--- config.mk ---
export PLATFORM = ihp-sg13g2
export DESIGN_NAME = bcd_to_bin_seq
export DESIGN_NICKNAME = d
export VERILOG_FILES = /design/src/rtl/bcd_pkg.sv /design/src/rtl/bcd_digit_adj.sv /design/src/rtl/bcd_to_bin_seq.sv
export SDC_FILE = /design/constraint.sdc
export NUM_CORES = 1
export LEC_CHECK = 0
export BUFFER_PORTS_ARGS = -buffer_cell sg13g2_buf_2
export CAP_MARGIN = 20
export CORE_ASPECT_RATIO = 1.25
export CORE_MARGIN = 22
export CORE_UTILIZATION = 30
export CTS_CLUSTER_SIZE = 7
export DETAILED_ROUTE_END_ITERATION = 6
export HOLD_SLACK_MARGIN = 0.05
export PLACE_DENSITY = 0.44
export SLEW_MARGIN = 0
export SYNTH_ARGS = -nofsm -noshare
export SYNTH_HDL_FRONTEND = slang
export SYNTH_HIERARCHICAL = 1
export SYNTH_SLANG_ARGS = --single-unit
--- constraint.sdc ---
create_clock -name clk -period 2.1 [get_ports clk]
set_input_delay 0.105 -clock clk [delete_from_list [all_inputs] [get_ports clk]]
set_output_delay 0.105 -clock clk [all_outputs]
set_load 0.02 [all_outputs]
--- src/rtl/bcd_pkg.sv ---
`default_nettype none
// ============================================================================
//  Module      : bcd_pkg
//  Description : Shared constants and state encoding for the BCD <-> binary
//                sequential converters (decoder and encoder side).
//                BCD_DIGIT_W    - bits per packed BCD digit
//                BCD_MAX_DIGIT  - largest legal BCD digit value
//                BCD_ADJ_THRESH - reverse double-dabble adjust threshold
//                BCD_ADJ        - value subtracted when the threshold is met
//                bcd_state_e    - IDLE / CONV / DONE converter states
//  Revision    : 1.0 - initial release
// ============================================================================
package bcd_pkg;

    localparam int         BCD_DIGIT_W    = 4;
    localparam logic [3:0] BCD_MAX_DIGIT  = 4'd9;
    localparam logic [3:0] BCD_ADJ_THRESH = 4'd8;
    localparam logic [3:0] BCD_ADJ        = 4'd3;

    typedef enum logic [1:0] {
        IDLE = 2'd0,
        CONV = 2'd1,
        DONE = 2'd2
    } bcd_state_e;

endpackage : bcd_pkg
`default_nettype wire

--- src/rtl/bcd_digit_adj.sv ---
`default_nettype none
// ============================================================================
//  Module      : bcd_digit_adj
//  Description : Combinational per-digit correction for reverse double-dabble.
//                After a right shift, a digit that received a bit from the
//                digit above holds value+8 where value+5 is meant, so any
//                digit >= 8 has 3 subtracted (4-bit, no borrow out).
//  Ports       : digit_in  [3:0] - shifted BCD digit
//                digit_out [3:0] - corrected BCD digit
//  Revision    : 1.0 - initial release
// ============================================================================
module bcd_digit_adj
    import bcd_pkg::*;
(
    input  logic [BCD_DIGIT_W-1:0] digit_in,
    output logic [BCD_DIGIT_W-1:0] digit_out
);

    assign digit_out = (digit_in >= BCD_ADJ_THRESH) ? (digit_in - BCD_ADJ) : digit_in;

endmodule : bcd_digit_adj
`default_nettype wire

--- src/rtl/bcd_to_bin_seq.sv ---
`default_nettype none
// ============================================================================
//  Module      : bcd_to_bin_seq
//  Description : Sequential packed-BCD to unsigned binary converter using
//                iterative reverse double-dabble, one result bit per clock.
//                valid/ready handshake on input and output; result latency is
//                BIN_W cycles after the acceptance edge.
//  Config      : `define BCD_CHECK_EN to flag words containing a digit > 9
//                (result bin_out=0, err=1, one-cycle latency). Without it err
//                is tied low and such words run the normal algorithm.
//  Ports       : clk, rst        - clock, synchronous active-high reset
//                in_valid/in_ready/bcd_in    - input handshake + packed BCD
//                                              (digit 0 in bcd_in[3:0])
//                out_valid/out_ready/bin_out/err - result handshake
//                busy            - conversion in progress
//  Revision    : 1.0 - initial release
// ============================================================================
module bcd_to_bin_seq
    import bcd_pkg::*;
#(
    parameter int DIGITS = 3,
    parameter int BIN_W  = 10
) (
    input  logic                        clk,
    input  logic                        rst,
    input  logic                        in_valid,
    output logic                        in_ready,
    input  logic [BCD_DIGIT_W*DIGITS-1:0] bcd_in,
    output logic                        out_valid,
    input  logic                        out_ready,
    output logic [BIN_W-1:0]            bin_out,
    output logic                        err,
    output logic                        busy
);

    localparam int BCD_W = BCD_DIGIT_W * DIGITS;
    localparam int CNT_W = $clog2(BIN_W + 1);
    localparam int SR_W  = BCD_W + BIN_W;

    bcd_state_e          r_state;
    bcd_state_e          w_next_state;
    logic [BCD_W-1:0]    r_bcd;
    logic [BIN_W-1:0]    r_bin;
    logic [CNT_W-1:0]    r_cnt;
    logic [BIN_W-1:0]    r_bin_out;

    logic [SR_W-1:0]     w_shifted;
    logic [BCD_W-1:0]    w_shift_bcd;
    logic [BIN_W-1:0]    w_shift_bin;
    logic [BCD_W-1:0]    w_adj_bcd;
    logic                w_last;
    logic                w_bad_digit;

    // ------------------------------------------------------------------
    // One iteration: shift {bcd, bin} right, then correct every digit.
    // ------------------------------------------------------------------
    assign w_shifted   = {r_bcd, r_bin} >> 1;
    assign w_shift_bcd = w_shifted[SR_W-1 -: BCD_W];
    assign w_shift_bin = w_shifted[BIN_W-1:0];

    generate
        for (genvar d = 0; d < DIGITS; d++) begin : g_adj
            bcd_digit_adj u_adj (
                .digit_in  (w_shift_bcd[d*BCD_DIGIT_W +: BCD_DIGIT_W]),
                .digit_out (w_adj_bcd[d*BCD_DIGIT_W +: BCD_DIGIT_W])
            );
        end
    endgenerate

    assign w_last = (r_cnt == CNT_W'(BIN_W - 1));

`ifdef BCD_CHECK_EN
    always_comb begin
        w_bad_digit = 1'b0;
        for (int d = 0; d < DIGITS; d++) begin
            if (bcd_in[d*BCD_DIGIT_W +: BCD_DIGIT_W] > BCD_MAX_DIGIT) begin
                w_bad_digit = 1'b1;
            end
        end
    end
`else
    assign w_bad_digit = 1'b0;
`endif

    // ------------------------------------------------------------------
    // Control FSM
    // ------------------------------------------------------------------
    always_ff @(posedge clk) begin
        if (rst) begin
            r_state <= IDLE;
        end else begin
            r_state <= w_next_state;
        end
    end

    always_comb begin
        w_next_state = r_state;
        case (r_state)
            IDLE: begin
                if (in_valid) begin
                    w_next_state = w_bad_digit ? DONE : CONV;
                end
            end
            CONV: begin
                if (w_last) begin
                    w_next_state = DONE;
                end
            end
            DONE: begin
                if (out_ready) begin
                    w_next_state = IDLE;
                end
            end
            default: w_next_state = IDLE;
        endcase
    end

    // ------------------------------------------------------------------
    // Datapath
    // ------------------------------------------------------------------
    always_ff @(posedge clk) begin
        if (rst) begin
            r_bcd     <= '0;
            r_bin     <= '0;
            r_cnt     <= '0;
            r_bin_out <= '0;
        end else begin
            case (r_state)
                IDLE: begin
                    if (in_valid) begin
                        r_bcd <= bcd_in;
                        r_bin <= '0;
                        r_cnt <= '0;
                        // Rejected words skip CONV, so the result is forced here.
                        if (w_bad_digit) begin
                            r_bin_out <= '0;
                        end
                    end
                end
                CONV: begin
                    r_bcd <= w_adj_bcd;
                    r_bin <= w_shift_bin;
                    r_cnt <= r_cnt + 1'b1;
                    if (w_last) begin
                        r_bin_out <= w_shift_bin;
                    end
                end
                default: ;
            endcase
        end
    end

`ifdef BCD_CHECK_EN
    logic r_err;

    always_ff @(posedge clk) begin
        if (rst) begin
            r_err <= 1'b0;
        end else if ((r_state == IDLE) && in_valid) begin
            r_err <= w_bad_digit;
        end
    end

    assign err = r_err;
`else
    assign err = 1'b0;
`endif

    assign in_ready  = (r_state == IDLE);
    assign busy      = (r_state == CONV);
    assign out_valid = (r_state == DONE);
    assign bin_out   = r_bin_out;

endmodule : bcd_to_bin_seq
`default_nettype wire

==> results of run 1 <==
[synth_stat cells]
library cell  number
dfrbpq_1          37
nand2_1           36
a21oi_1           27
nor2_1            21
a221oi_1          13
inv_1             13
a22oi_1           11
buf_1              7
xor2_1             6
buf_2              5
inv_4              4
a21oi_2            3
nand2b_1           3
xnor2_1            3
and4_1             2
buf_4              2
nor3_1             2
o21ai_1            2
and2_1             1
mux2_1             1
nand2b_2           1
nand3_1            1
nand4_1            1
tiehi              1
tielo              1
[routing by layer]
layer | wire [µm] | vias up | part of all wire (%)
Metal4 | 68 | 2 | 1.1
Metal1 | - | 847 | -
Metal5 | 4 | - | 0.062
Metal3 | 2670 | 19 | 42
Metal2 | 3660 | 670 | 57
[through the flow]
step	std cells	worst slack, ps
after floorplan	243	1220
after global placement	274	872
after global routing	286	685
after detailed placement	274	826
after CTS	286	814
final	286	851
[cell usage in the layout (no fill, tap or decap), types with 4 or more instances in the layout]
master    netlist  routed
dfrbpq_1       37      37
tiehi           1      37
nand2_1        36      36
buf_2           5      28
a21oi_1        27      27
nor2_1         21      21
buf_1           7      17
inv_1          13      16
a221oi_1       13      13
a22oi_1        11      11
buf_4           2       9
xor2_1          6       6
inv_4           4       4
tielo           1       4
[registers in the layout (all words and copies together) (netlist names)]
register,count
r_bin,9
bin_out,10
r_bcd,12
r_cnt,4
r_state,2
[worst paths after layout]
| check | from | to | slack [ps] | depth (start not counted) |
|---|---|---|---|---|
| worst max-delay path | r_state[0] | r_bcd[7] | 850 | 5 |
| worst min-delay path | rst | r_state[1] | 70 | 2 |
| worst max register to register | r_state[0] | r_bcd[7] | 850 | 5 |
| worst min register to register | bin_out[1] | bin_out[1] | 300 | 2 |
[critical path: cells and delay by family (launching register included)]
kind	cells	cell delay, ps
flip-flops	1	240
buffers and inverters	2	370
AO/OA/AOI/OAI	3	490
[logic make-up (layout without fill, tap and decap cells)]
group	Yosys count	in the layout
compound gates	56	56
xor+xnor	9	9
buf+inv	31	74
flops	37	37
mux	1	1
other cells	2	41
simple gates	68	68
[final cells by class]
cell class                      count  area (µm²)  share of cell area (%)
Multi-Input combinational cell    134        1300                    32.0
Tie cell                           41         298                    7.36
Timing Repair Buffer               45         377                    9.33
Sequential cell                    37        1810                    44.8
Clock buffer                        9         131                    3.23
Inverter                           17         114                    2.83
Clock inverter                      3        16.3                   0.404
[power by group]
group          internal [mW]  switching (mW)
sequential             0.980          0.0192
combinational         0.0403          0.0632
clock                  0.161           0.166
==> results.md, run 1 <==
- Outcome: completed
- Area grow syn2layout: 20.3%
- DRT Wirelength: about 6400 µm
- Routed via count: 1538
- Final Core Density: 36.5%
- DIE HEIGHT: around 160 µm
- Root buf cell: buf_4
- Worst-Skew Late Latency: between 200 and 250 ps
- Grt Metal2 use: between 10% and 20%
- PortBufs: 28
- Fin crit period: around 1200 ps
- Setup TNS: 0 ps
- N_taps: 0
- Sequential-to-total area share from yosys stat: a little over half
- Chip width: 139 µm
- #FFs+latches synth: 37
- Slew headroom: 89.6%
- Clk buf depth: 2
- Max_cap viols: 0
- Synth Instances: slightly above 200
- Crit-path cells: o21ai_1 -> buf_1 -> buf_1 -> a21oi_1 -> a221oi_1
- Worst path max stage delay: around 260 ps
- CTS resizes: 0
- # fillers: between 700 and 800
- Synth warn: 6
- DRT antenna net count: 0
- Critical Path Fanout Max: 8
- CP Data Arrival Time: around 1300 ps
- # DRC: 0
- Largest family of logic cells by synthesized area: compound AO/OA/AOI/OAI gates
- Power density cells: 354 mW/mm²
- Post-DP HPWL: about 5000 µm
- Cell leakage power: 447 nW
- Unrepaired setup endpoints after global routing: false
- Placer Congestion: 0.490
- CTS buffer count: 9
- Final Hold Viols: 0
- Clock skew: roughly 5.9 ps
- Die area: approximately 0.023 mm²
- Routed len/inst: approximately 22 µm
- Number of global-route vias before repair: ~1.6k
- Num ports: 30
- Most numerous cell on the critical path: buf_1
- Post-route design area: between 0.004 and 0.005 mm²
- Simple-gate portion of the synthesized area: about 16%
- Placed instance area: between 0.003 and 0.004 mm²
- WHS: 65.4 ps
- Synth Cell Area: 0.00336 mm²
- Starting Density: a little under a third
- Post-synth top area share: between 50% and 60%
- CTS tree: built
- Post-CTS setup buffer count: 0
- CP Class: flip-flop to flip-flop
- Gr ovfl total: 0
- Worst VDD drop: approximately 2200 µV
- Crit path required time: roughly 2200 ps
- Clock sink count: 37
- Achievable Freq: approximately 800 MHz
- First drt pass iteration count: 4
- Post-synthesis xor/xnor area fraction: ~4%
- Period utilization: approximately three fifths
- Mux share of post-synthesis cell area: 0.540%
- GR Layer Usage Metal4: 0%
- Compound-Gate Fraction of Synth Area: 18.3%
- Worst Hold Class: input port to flip-flop
- Cts hold-fix bufs: 0
- Clk pin slew, worst setup/hold paths: 40 ps
- CP Launch Type: flip-flop
- Gr usage total: 4.19%
- Area contributors post-synth: dfrbpq_1, nand2_1, a21oi_1, a221oi_1, nor2_1
- Synth cell types: 25
- Tot Pwr: 1.43 mW
- Vias/cell: 5.38
- Crit. End Element: flip-flop
- CORE AREA: around 0.011 mm²
- Antenna cell count: 0
- Max-fanout violation count: 0
- Iteration-0 DRC Markers: between 60 and 70
- H-tree Lvls: 3
- CP max-delay cell: o21ai_1
- Nets: 301
- Row cnt: 31
- Largest area contributor in the netlist: dfrbpq_1
- Initial antenna violation count: 0
- GR Util Metal3: under 10%
- Largest net degree at the start of global routing: 9
- Global route hottest layer: Metal2
- Syn Area/Cell: ~16 µm²
- Worst-margin pin slew: ~260 ps
- Layout cell share with drive strength beyond 1: between 10% and 20%
- First-pass GRT wire length: just over 10000 µm
- Final Max Slew Viols: 0
- Setup-failing EPs final: 0
Power figures use the tool's default switching activity.
==> run 2: changes to the inputs <==
--- a/config.mk
+++ b/config.mk
@@ -13,7 +13,7 @@
 export CTS_CLUSTER_SIZE = 7
 export DETAILED_ROUTE_END_ITERATION = 6
 export HOLD_SLACK_MARGIN = 0.05
-export PLACE_DENSITY = 0.44
+export PLACE_DENSITY = 0.46
 export SLEW_MARGIN = 0
 export SYNTH_ARGS = -nofsm -noshare
 export SYNTH_HDL_FRONTEND = slang
==> constraint.sdc (replaced) <==
create_clock -name clk -period 1.1 [get_ports clk]
set_input_delay 0.055 -clock clk [delete_from_list [all_inputs] [get_ports clk]]
set_output_delay 0.055 -clock clk [all_outputs]
set_load 0.02 [all_outputs]
==> results.md, run 2 (synthesis results as in run 1) <==
- Outcome: completed
- Iteration-0 DRC Markers: 100
- Layout cell share with drive strength beyond 1: between 10% and 20%
- Root buf cell: buf_4
- Worst Hold Class: input port to flip-flop
- First drt pass iteration count: 4
- N_taps: 0
- Crit path max-delay family: buffers and inverters
- Hold path endpoint: r_bcd[7]
- Slew headroom: about 93%
- CORE AREA: 0.0111 mm²
- Pre-CTS setup slack: roughly 65 ps
- Most numerous cell on the critical path: buf_2
- Reg2reg setup slack: around 120 ps
- Power density cells: approximately 650 mW/mm²
- Routed len/inst: 21.2 µm
- Worst-Skew Late Latency: approximately 230 ps
- Chip width: about 140 µm
- Row cnt: 31
- Unrepaired setup endpoints after global routing: false
- Crit. End Element: output port
- Clk buf depth: 2
- Period utilization: between 80% and 90%
- CP max-delay cell: dfrbpq_1
- Crit-path cells: nand2b_2 -> inv_4 -> buf_2 -> buf_4 -> buf_2
- CTS tree: built
- Worst path max stage delay: 200 ps
- Largest Register: r_bcd
- Worst-margin pin slew: 182 ps
- Vias/cell: 5.23
- Worst path bufs/invs: 4
- Setup-failing EPs final: 0
- CTS buffer count: 9
- Clk pin slew, worst setup/hold paths: around 40 ps
- Die area: approximately 0.023 mm²
- Worst r2r src: r_state[1]
- Max-fanout violation count: 0
- Antenna cell count: 0
- Largest net degree at the start of global routing: 9
- Final Core Density: roughly two fifths
- Clock skew: approximately 5.4 ps
- CP Launch Type: flip-flop
- Combinational power share: 8.3%
- P_sw: 0.480 mW
- Pint: between 2 and 2.5 mW
- Nets: roughly 320
- Cell leakage power: 440 nW
- Worst setup margin: ~110 ps
- Routed via count: ~1.6k
- Metal4 routed WL: about 10 µm
- Setup TNS: 0 ps
- Fin crit period: just under 1000 ps
- First-pass GRT wire length: slightly above 10000 µm
- Initial antenna violation count: 0
- Gr usage total: ~4.2%
- Starting Density: around 30%
- Min-delay src: bcd_in[7]
- Part of the power in the clock network: between 20% and 30%
- Gr ovfl total: 0
- Max reg flops: 12
- H-tree Lvls: 3
- Worst R2R Path Depth: 6
- Post-CTS setup buffer count: 0
- Switch share: between 10% and 20%
- Crit path required time: about 1000 ps
- Final Hold Viols: 0
- Post-DP HPWL: a little under 5000 µm
- Num ports: 30
- DRT Wirelength: between 6000 and 7000 µm
- CP Class: flip-flop to output port
- Critical Path Fanout Max: 8
- Most frequent cells in the layout: dfrbpq_1, tiehi, nand2_1
- Achievable Freq: roughly 1000 MHz
- Number of global-route vias before repair: roughly 1.6k
- Hold path depth: 3
- Sequential power share: 69.0%
- CP Data Arrival Time: a little over 900 ps
- Clock sink count: 37
- Worst VDD drop: between 5000 and 6000 µV
- DRT antenna net count: 0
- Placer Congestion: a little under 0.5
- # DRC: 0
- Final Max Slew Viols: 0
- Area grow syn2layout: 27.4%
- PortBufs: 28
- Metal2 wire length: roughly 3700 µm
- DIE HEIGHT: ~160 µm
- Metal3 wire length: roughly 2700 µm
- RR Endpoint: bin_out[3]
- Max_cap viols: 0
==> run 2: cell count changes in the layout (fill, tap and decap cells not counted) <==
cell           delta
and4_1            -1
and4_2            +1
buf_1             -2
buf_2             +4
buf_4             +1
buf_8             +3
dlygate4sd3_1     +8
==> run 2: how the worst max path moves through the flow <==
| stage | startpoint | end | slack [ps] | depth (start not counted) |
|---|---|---|---|---|
| 6_report | r_state[1] | busy | 110 | 5 |
| 5_1_grt | r_state[1] | bin_out[3] | 10 | 6 |
| 3_3_place_gp | r_state[1] | r_bcd[1] | 60 | 5 |
| 3_5_place_dp | r_state[1] | r_bcd[1] | 70 | 5 |
| 2_1_floorplan | r_state[0] | bin_out[2] | 220 | 6 |
| 4_1_cts | r_state[1] | busy | 40 | 5 |
==> run 2: through the flow <==
step	cell area (µm²)	hold slack, ps	power (mW)	std cells
2_1_floorplan	3650	195	2.06	243
3_3_place_gp	3990	259	2.14	280
3_5_place_dp	3990	260	2.14	280
4_1_cts	4260	51.8	2.79	299
5_1_grt	4280	58.8	2.88	300
6_report	4280	59.8	2.77	300
==> run 2: layout make-up <==
cell class,count,area [µm²]
Tie cell,41,298
Clock buffer,9,131
Timing Repair Buffer,59,615
Inverter,17,114
Sequential cell,37,1810
Clock inverter,3,16.3
Multi-Input combinational cell,134,1300
Fill cell,720,6800
==> run 2: worst reg2reg max path, delay by kind of cell (launching register included) <==
kind | cells | stage delay (ps)
AND/OR/NAND/NOR | 3 | 410
flip-flops | 1 | 200
buffers and inverters | 2 | 150
AO/OA/AOI/OAI | 1 | 80
==> run 2: per-layer routing <==
layer / global-route usage [%] / vias up / share of wire [%]
Metal3: 6.15 / 6 / 42
Metal2: 11.3 / 686 / 58
Metal1: - / 876 / -
Metal4: 0 / 0 / 0.16
Metal5: 0 / - / 0
==> run 2: timing repair <==
action                                  CTS  global route
endpoints found under the setup margin    1             4
hold buffers                              7             1
endpoints found under the hold margin     8             1
gates resized for setup                   1             4
==> run 2: power groups by stage <==
stage | registers (mW) | clock network, mW | logic, mW
finish | 1.91 | 0.629 | 0.229
global placement | 1.93 | 0 | 0.209
global route | 1.91 | 0.714 | 0.256
floorplan | 1.92 | 0 | 0.140
detailed placement | 1.93 | 0 | 0.208
CTS | 1.91 | 0.656 | 0.225
==> run 3: changes to the inputs <==
--- a/config.mk
+++ b/config.mk
@@ -12,6 +12,7 @@
 export CORE_UTILIZATION = 30
 export CTS_CLUSTER_SIZE = 7
 export DETAILED_ROUTE_END_ITERATION = 6
+export GPL_TIMING_DRIVEN = 0
 export HOLD_SLACK_MARGIN = 0.05
 export PLACE_DENSITY = 0.46
 export SLEW_MARGIN = 0
==> results.md, run 3 (synthesis results as in run 1) <==
- Root buf cell: buf_4
- P_sw: slightly below 0.5 mW
- Gr ovfl total: 0
- N_taps: 0
- CTS buffer count: 9
- Max_cap viols: 0
- Placed Cells: roughly 280
- Footprint of the multi-input gates: about 0.0013 mm²
- Final Core Density: 40.2%
- Slew headroom: between 90% and 100%
- First-pass GRT wire length: about 11000 µm
- Placer Congestion: a little under 0.5
- Combinational power share: under 10%
- Metal4 routed WL: 28 µm
- FF/Latch Area: approximately 0.0018 mm²
- Antenna cell count: 0
- Largest net degree at the start of global routing: 9
- Layout cell share with drive strength beyond 1: 21.7%
- Most numerous cell on the critical path: buf_2
- Iteration-0 DRC Markers: 77
- Fin crit period: slightly above 1000 ps
- Power density cells: around 630 mW/mm²
- Final Max Slew Viols: 0
- Worst Hold Class: input port to flip-flop
- Num ports: 30
- Most common cell after layout, fill and taps aside: buf_2
- CP Launch Type: flip-flop
- # DRC: 0
- Crit path required time: between 1000 and 1500 ps
- Starting Density: 30.3%
- CP Data Arrival Time: approximately 1100 ps
- Part of the power in the clock network: 22.5%
- Post-DP HPWL: ~5400 µm
- Metal3 wire length: just under 3000 µm
- Routed len/inst: 22.9 µm
- Crit path max-delay family: buffers and inverters
- CP max-delay cell: dfrbpq_2
- CP Class: flip-flop to flip-flop
- Clock skew: 4.79 ps
- Clk pin slew, worst setup/hold paths: approximately 40 ps
- Critical Path Fanout Max: 8
- First drt pass iteration count: 4
- Largest Register: r_bcd
- Clk buf depth: 2
- CTS tree: built
- H-tree Lvls: 3
- Final Non-Filler Cells: 314
- Chip width: 139 µm
- Pint: approximately 2.3 mW
- Outcome: completed
- Row cnt: 31
- Crit. End Element: flip-flop
- Metal2 wire length: 4260 µm
- DRT antenna net count: 0
- Max reg flops: 12
- Unrepaired setup endpoints after global routing: false
- Gr usage total: 4.78%
- Worst VDD drop: approximately 4600 µV
- Worst path max stage delay: around 190 ps
- Vias/cell: about 5.2
- Pre-CTS setup slack: -188 ps
- Number of global-route vias before repair: approximately 1.8k
- Worst-Skew Late Latency: between 200 and 250 ps
- Nets: approximately 330
- Period utilization: 93.9%
- Cell leakage power: 429 nW
- Initial antenna violation count: 0
- Crit-path cells: inv_1 -> o21ai_1 -> buf_2 -> buf_4 -> buf_2 -> buf_8 -> a221oi_1
- Switch share: 17.7%
- PortBufs: 27
- Final Hold Viols: 0
- Clock sink count: 37
- Worst-margin pin slew: between 150 and 200 ps
- DIE HEIGHT: between 150 and 200 µm
- Routed via count: around 1.6k
- CORE AREA: 0.0111 mm²
- Max-fanout violation count: 0
- Sequential power share: around two thirds
- DRT Wirelength: roughly 7200 µm
- Die area: about 0.023 mm²
- Most frequent cells in the layout: buf_2, tiehi, nand2_1, dfrbpq_1, a21oi_1
- Setup-failing EPs final: 0
- Worst path bufs/invs: 5
- Area grow syn2layout: 32.6%
- # fillers: 723
- Worst setup margin: 66.9 ps
- Achievable Freq: about 970 MHz
==> run 3: area by class of cell <==
class / count / area share [%]
timing repair buffer: 59 / 14.7
tie: 41 / 6.67
buffer: 14 / 2.85
inverter: 17 / 2.56
multi-input combinational: 134 / 29.2
clock inverter: 3 / 0.366
clock buffer: 9 / 2.93
sequential: 37 / 40.7
==> run 3: timing repair <==
| action | CTS | global route |
|---|---|---|
| endpoints found under the hold margin | 8 | 3 |
| pin swaps | 1 | 3 |
| setup buffers | 1 | 5 |
| setup endpoints to repair | 25 | 29 |
| gates cloned | 0 | 0 |
| gates resized for setup | 11 | 12 |
| hold buffers | 9 | 3 |
==> run 3: worst paths after layout <==
kind | cells after the start | end | slack [ps] | start
worst max-delay path | 7 | r_bcd[0] | 70 | r_state[1]
worst min register to register | 2 | bin_out[0] | 300 | r_bin[1]
worst min-delay path | 3 | r_bcd[0] | 70 | bcd_in[0]
worst max register to register | 7 | r_bcd[0] | 70 | r_state[1]
==> run 3: through the flow <==
| step | hold WS [ps] | cell area (µm²) | TNS, ps | power (mW) |
|---|---|---|---|---|
| 6_report | 71.8 | 4460 | 0 | 2.80 |
| 5_1_grt | 62.4 | 4460 | 0 | 2.91 |
| 4_1_cts | 50.0 | 4320 | 0 | 2.81 |
| 3_5_place_dp | 219 | 3990 | -2840 | 2.14 |
| 3_3_place_gp | 267 | 3890 | 0 | 2.13 |
| 2_1_floorplan | 195 | 3650 | 0 | 2.06 |
==> run 3: worst reg2reg max path, delay by kind of cell, from the launching register on <==
kind / cells / stage delay (ps)
AOI/OAI and AO/OA: 2 / 240
buffers and inverters: 5 / 450
DFF: 1 / 190
==> run 3: power groups by stage <==
| stage | Clock [mW] | Sequential, mW | Combinational (mW) |
|---|---|---|---|
| 2_1_floorplan | 0 | 1.92 | 0.140 |
| 5_1_grt | 0.708 | 1.91 | 0.294 |
| 3_3_place_gp | 0 | 1.93 | 0.196 |
| 3_5_place_dp | 0 | 1.93 | 0.211 |
| 6_report | 0.628 | 1.91 | 0.262 |
| 4_1_cts | 0.661 | 1.91 | 0.241 |
==> run 3: per-layer routing <==
metal / global-route usage (%) / vias to the layer above / share of wire [%]
Metal5: 0 / - / 0
Metal1: - / 901 / -
Metal4: 0 / 0 / 0.39
Metal3: 6.82 / 7 / 40
Metal2: 13.2 / 740 / 59
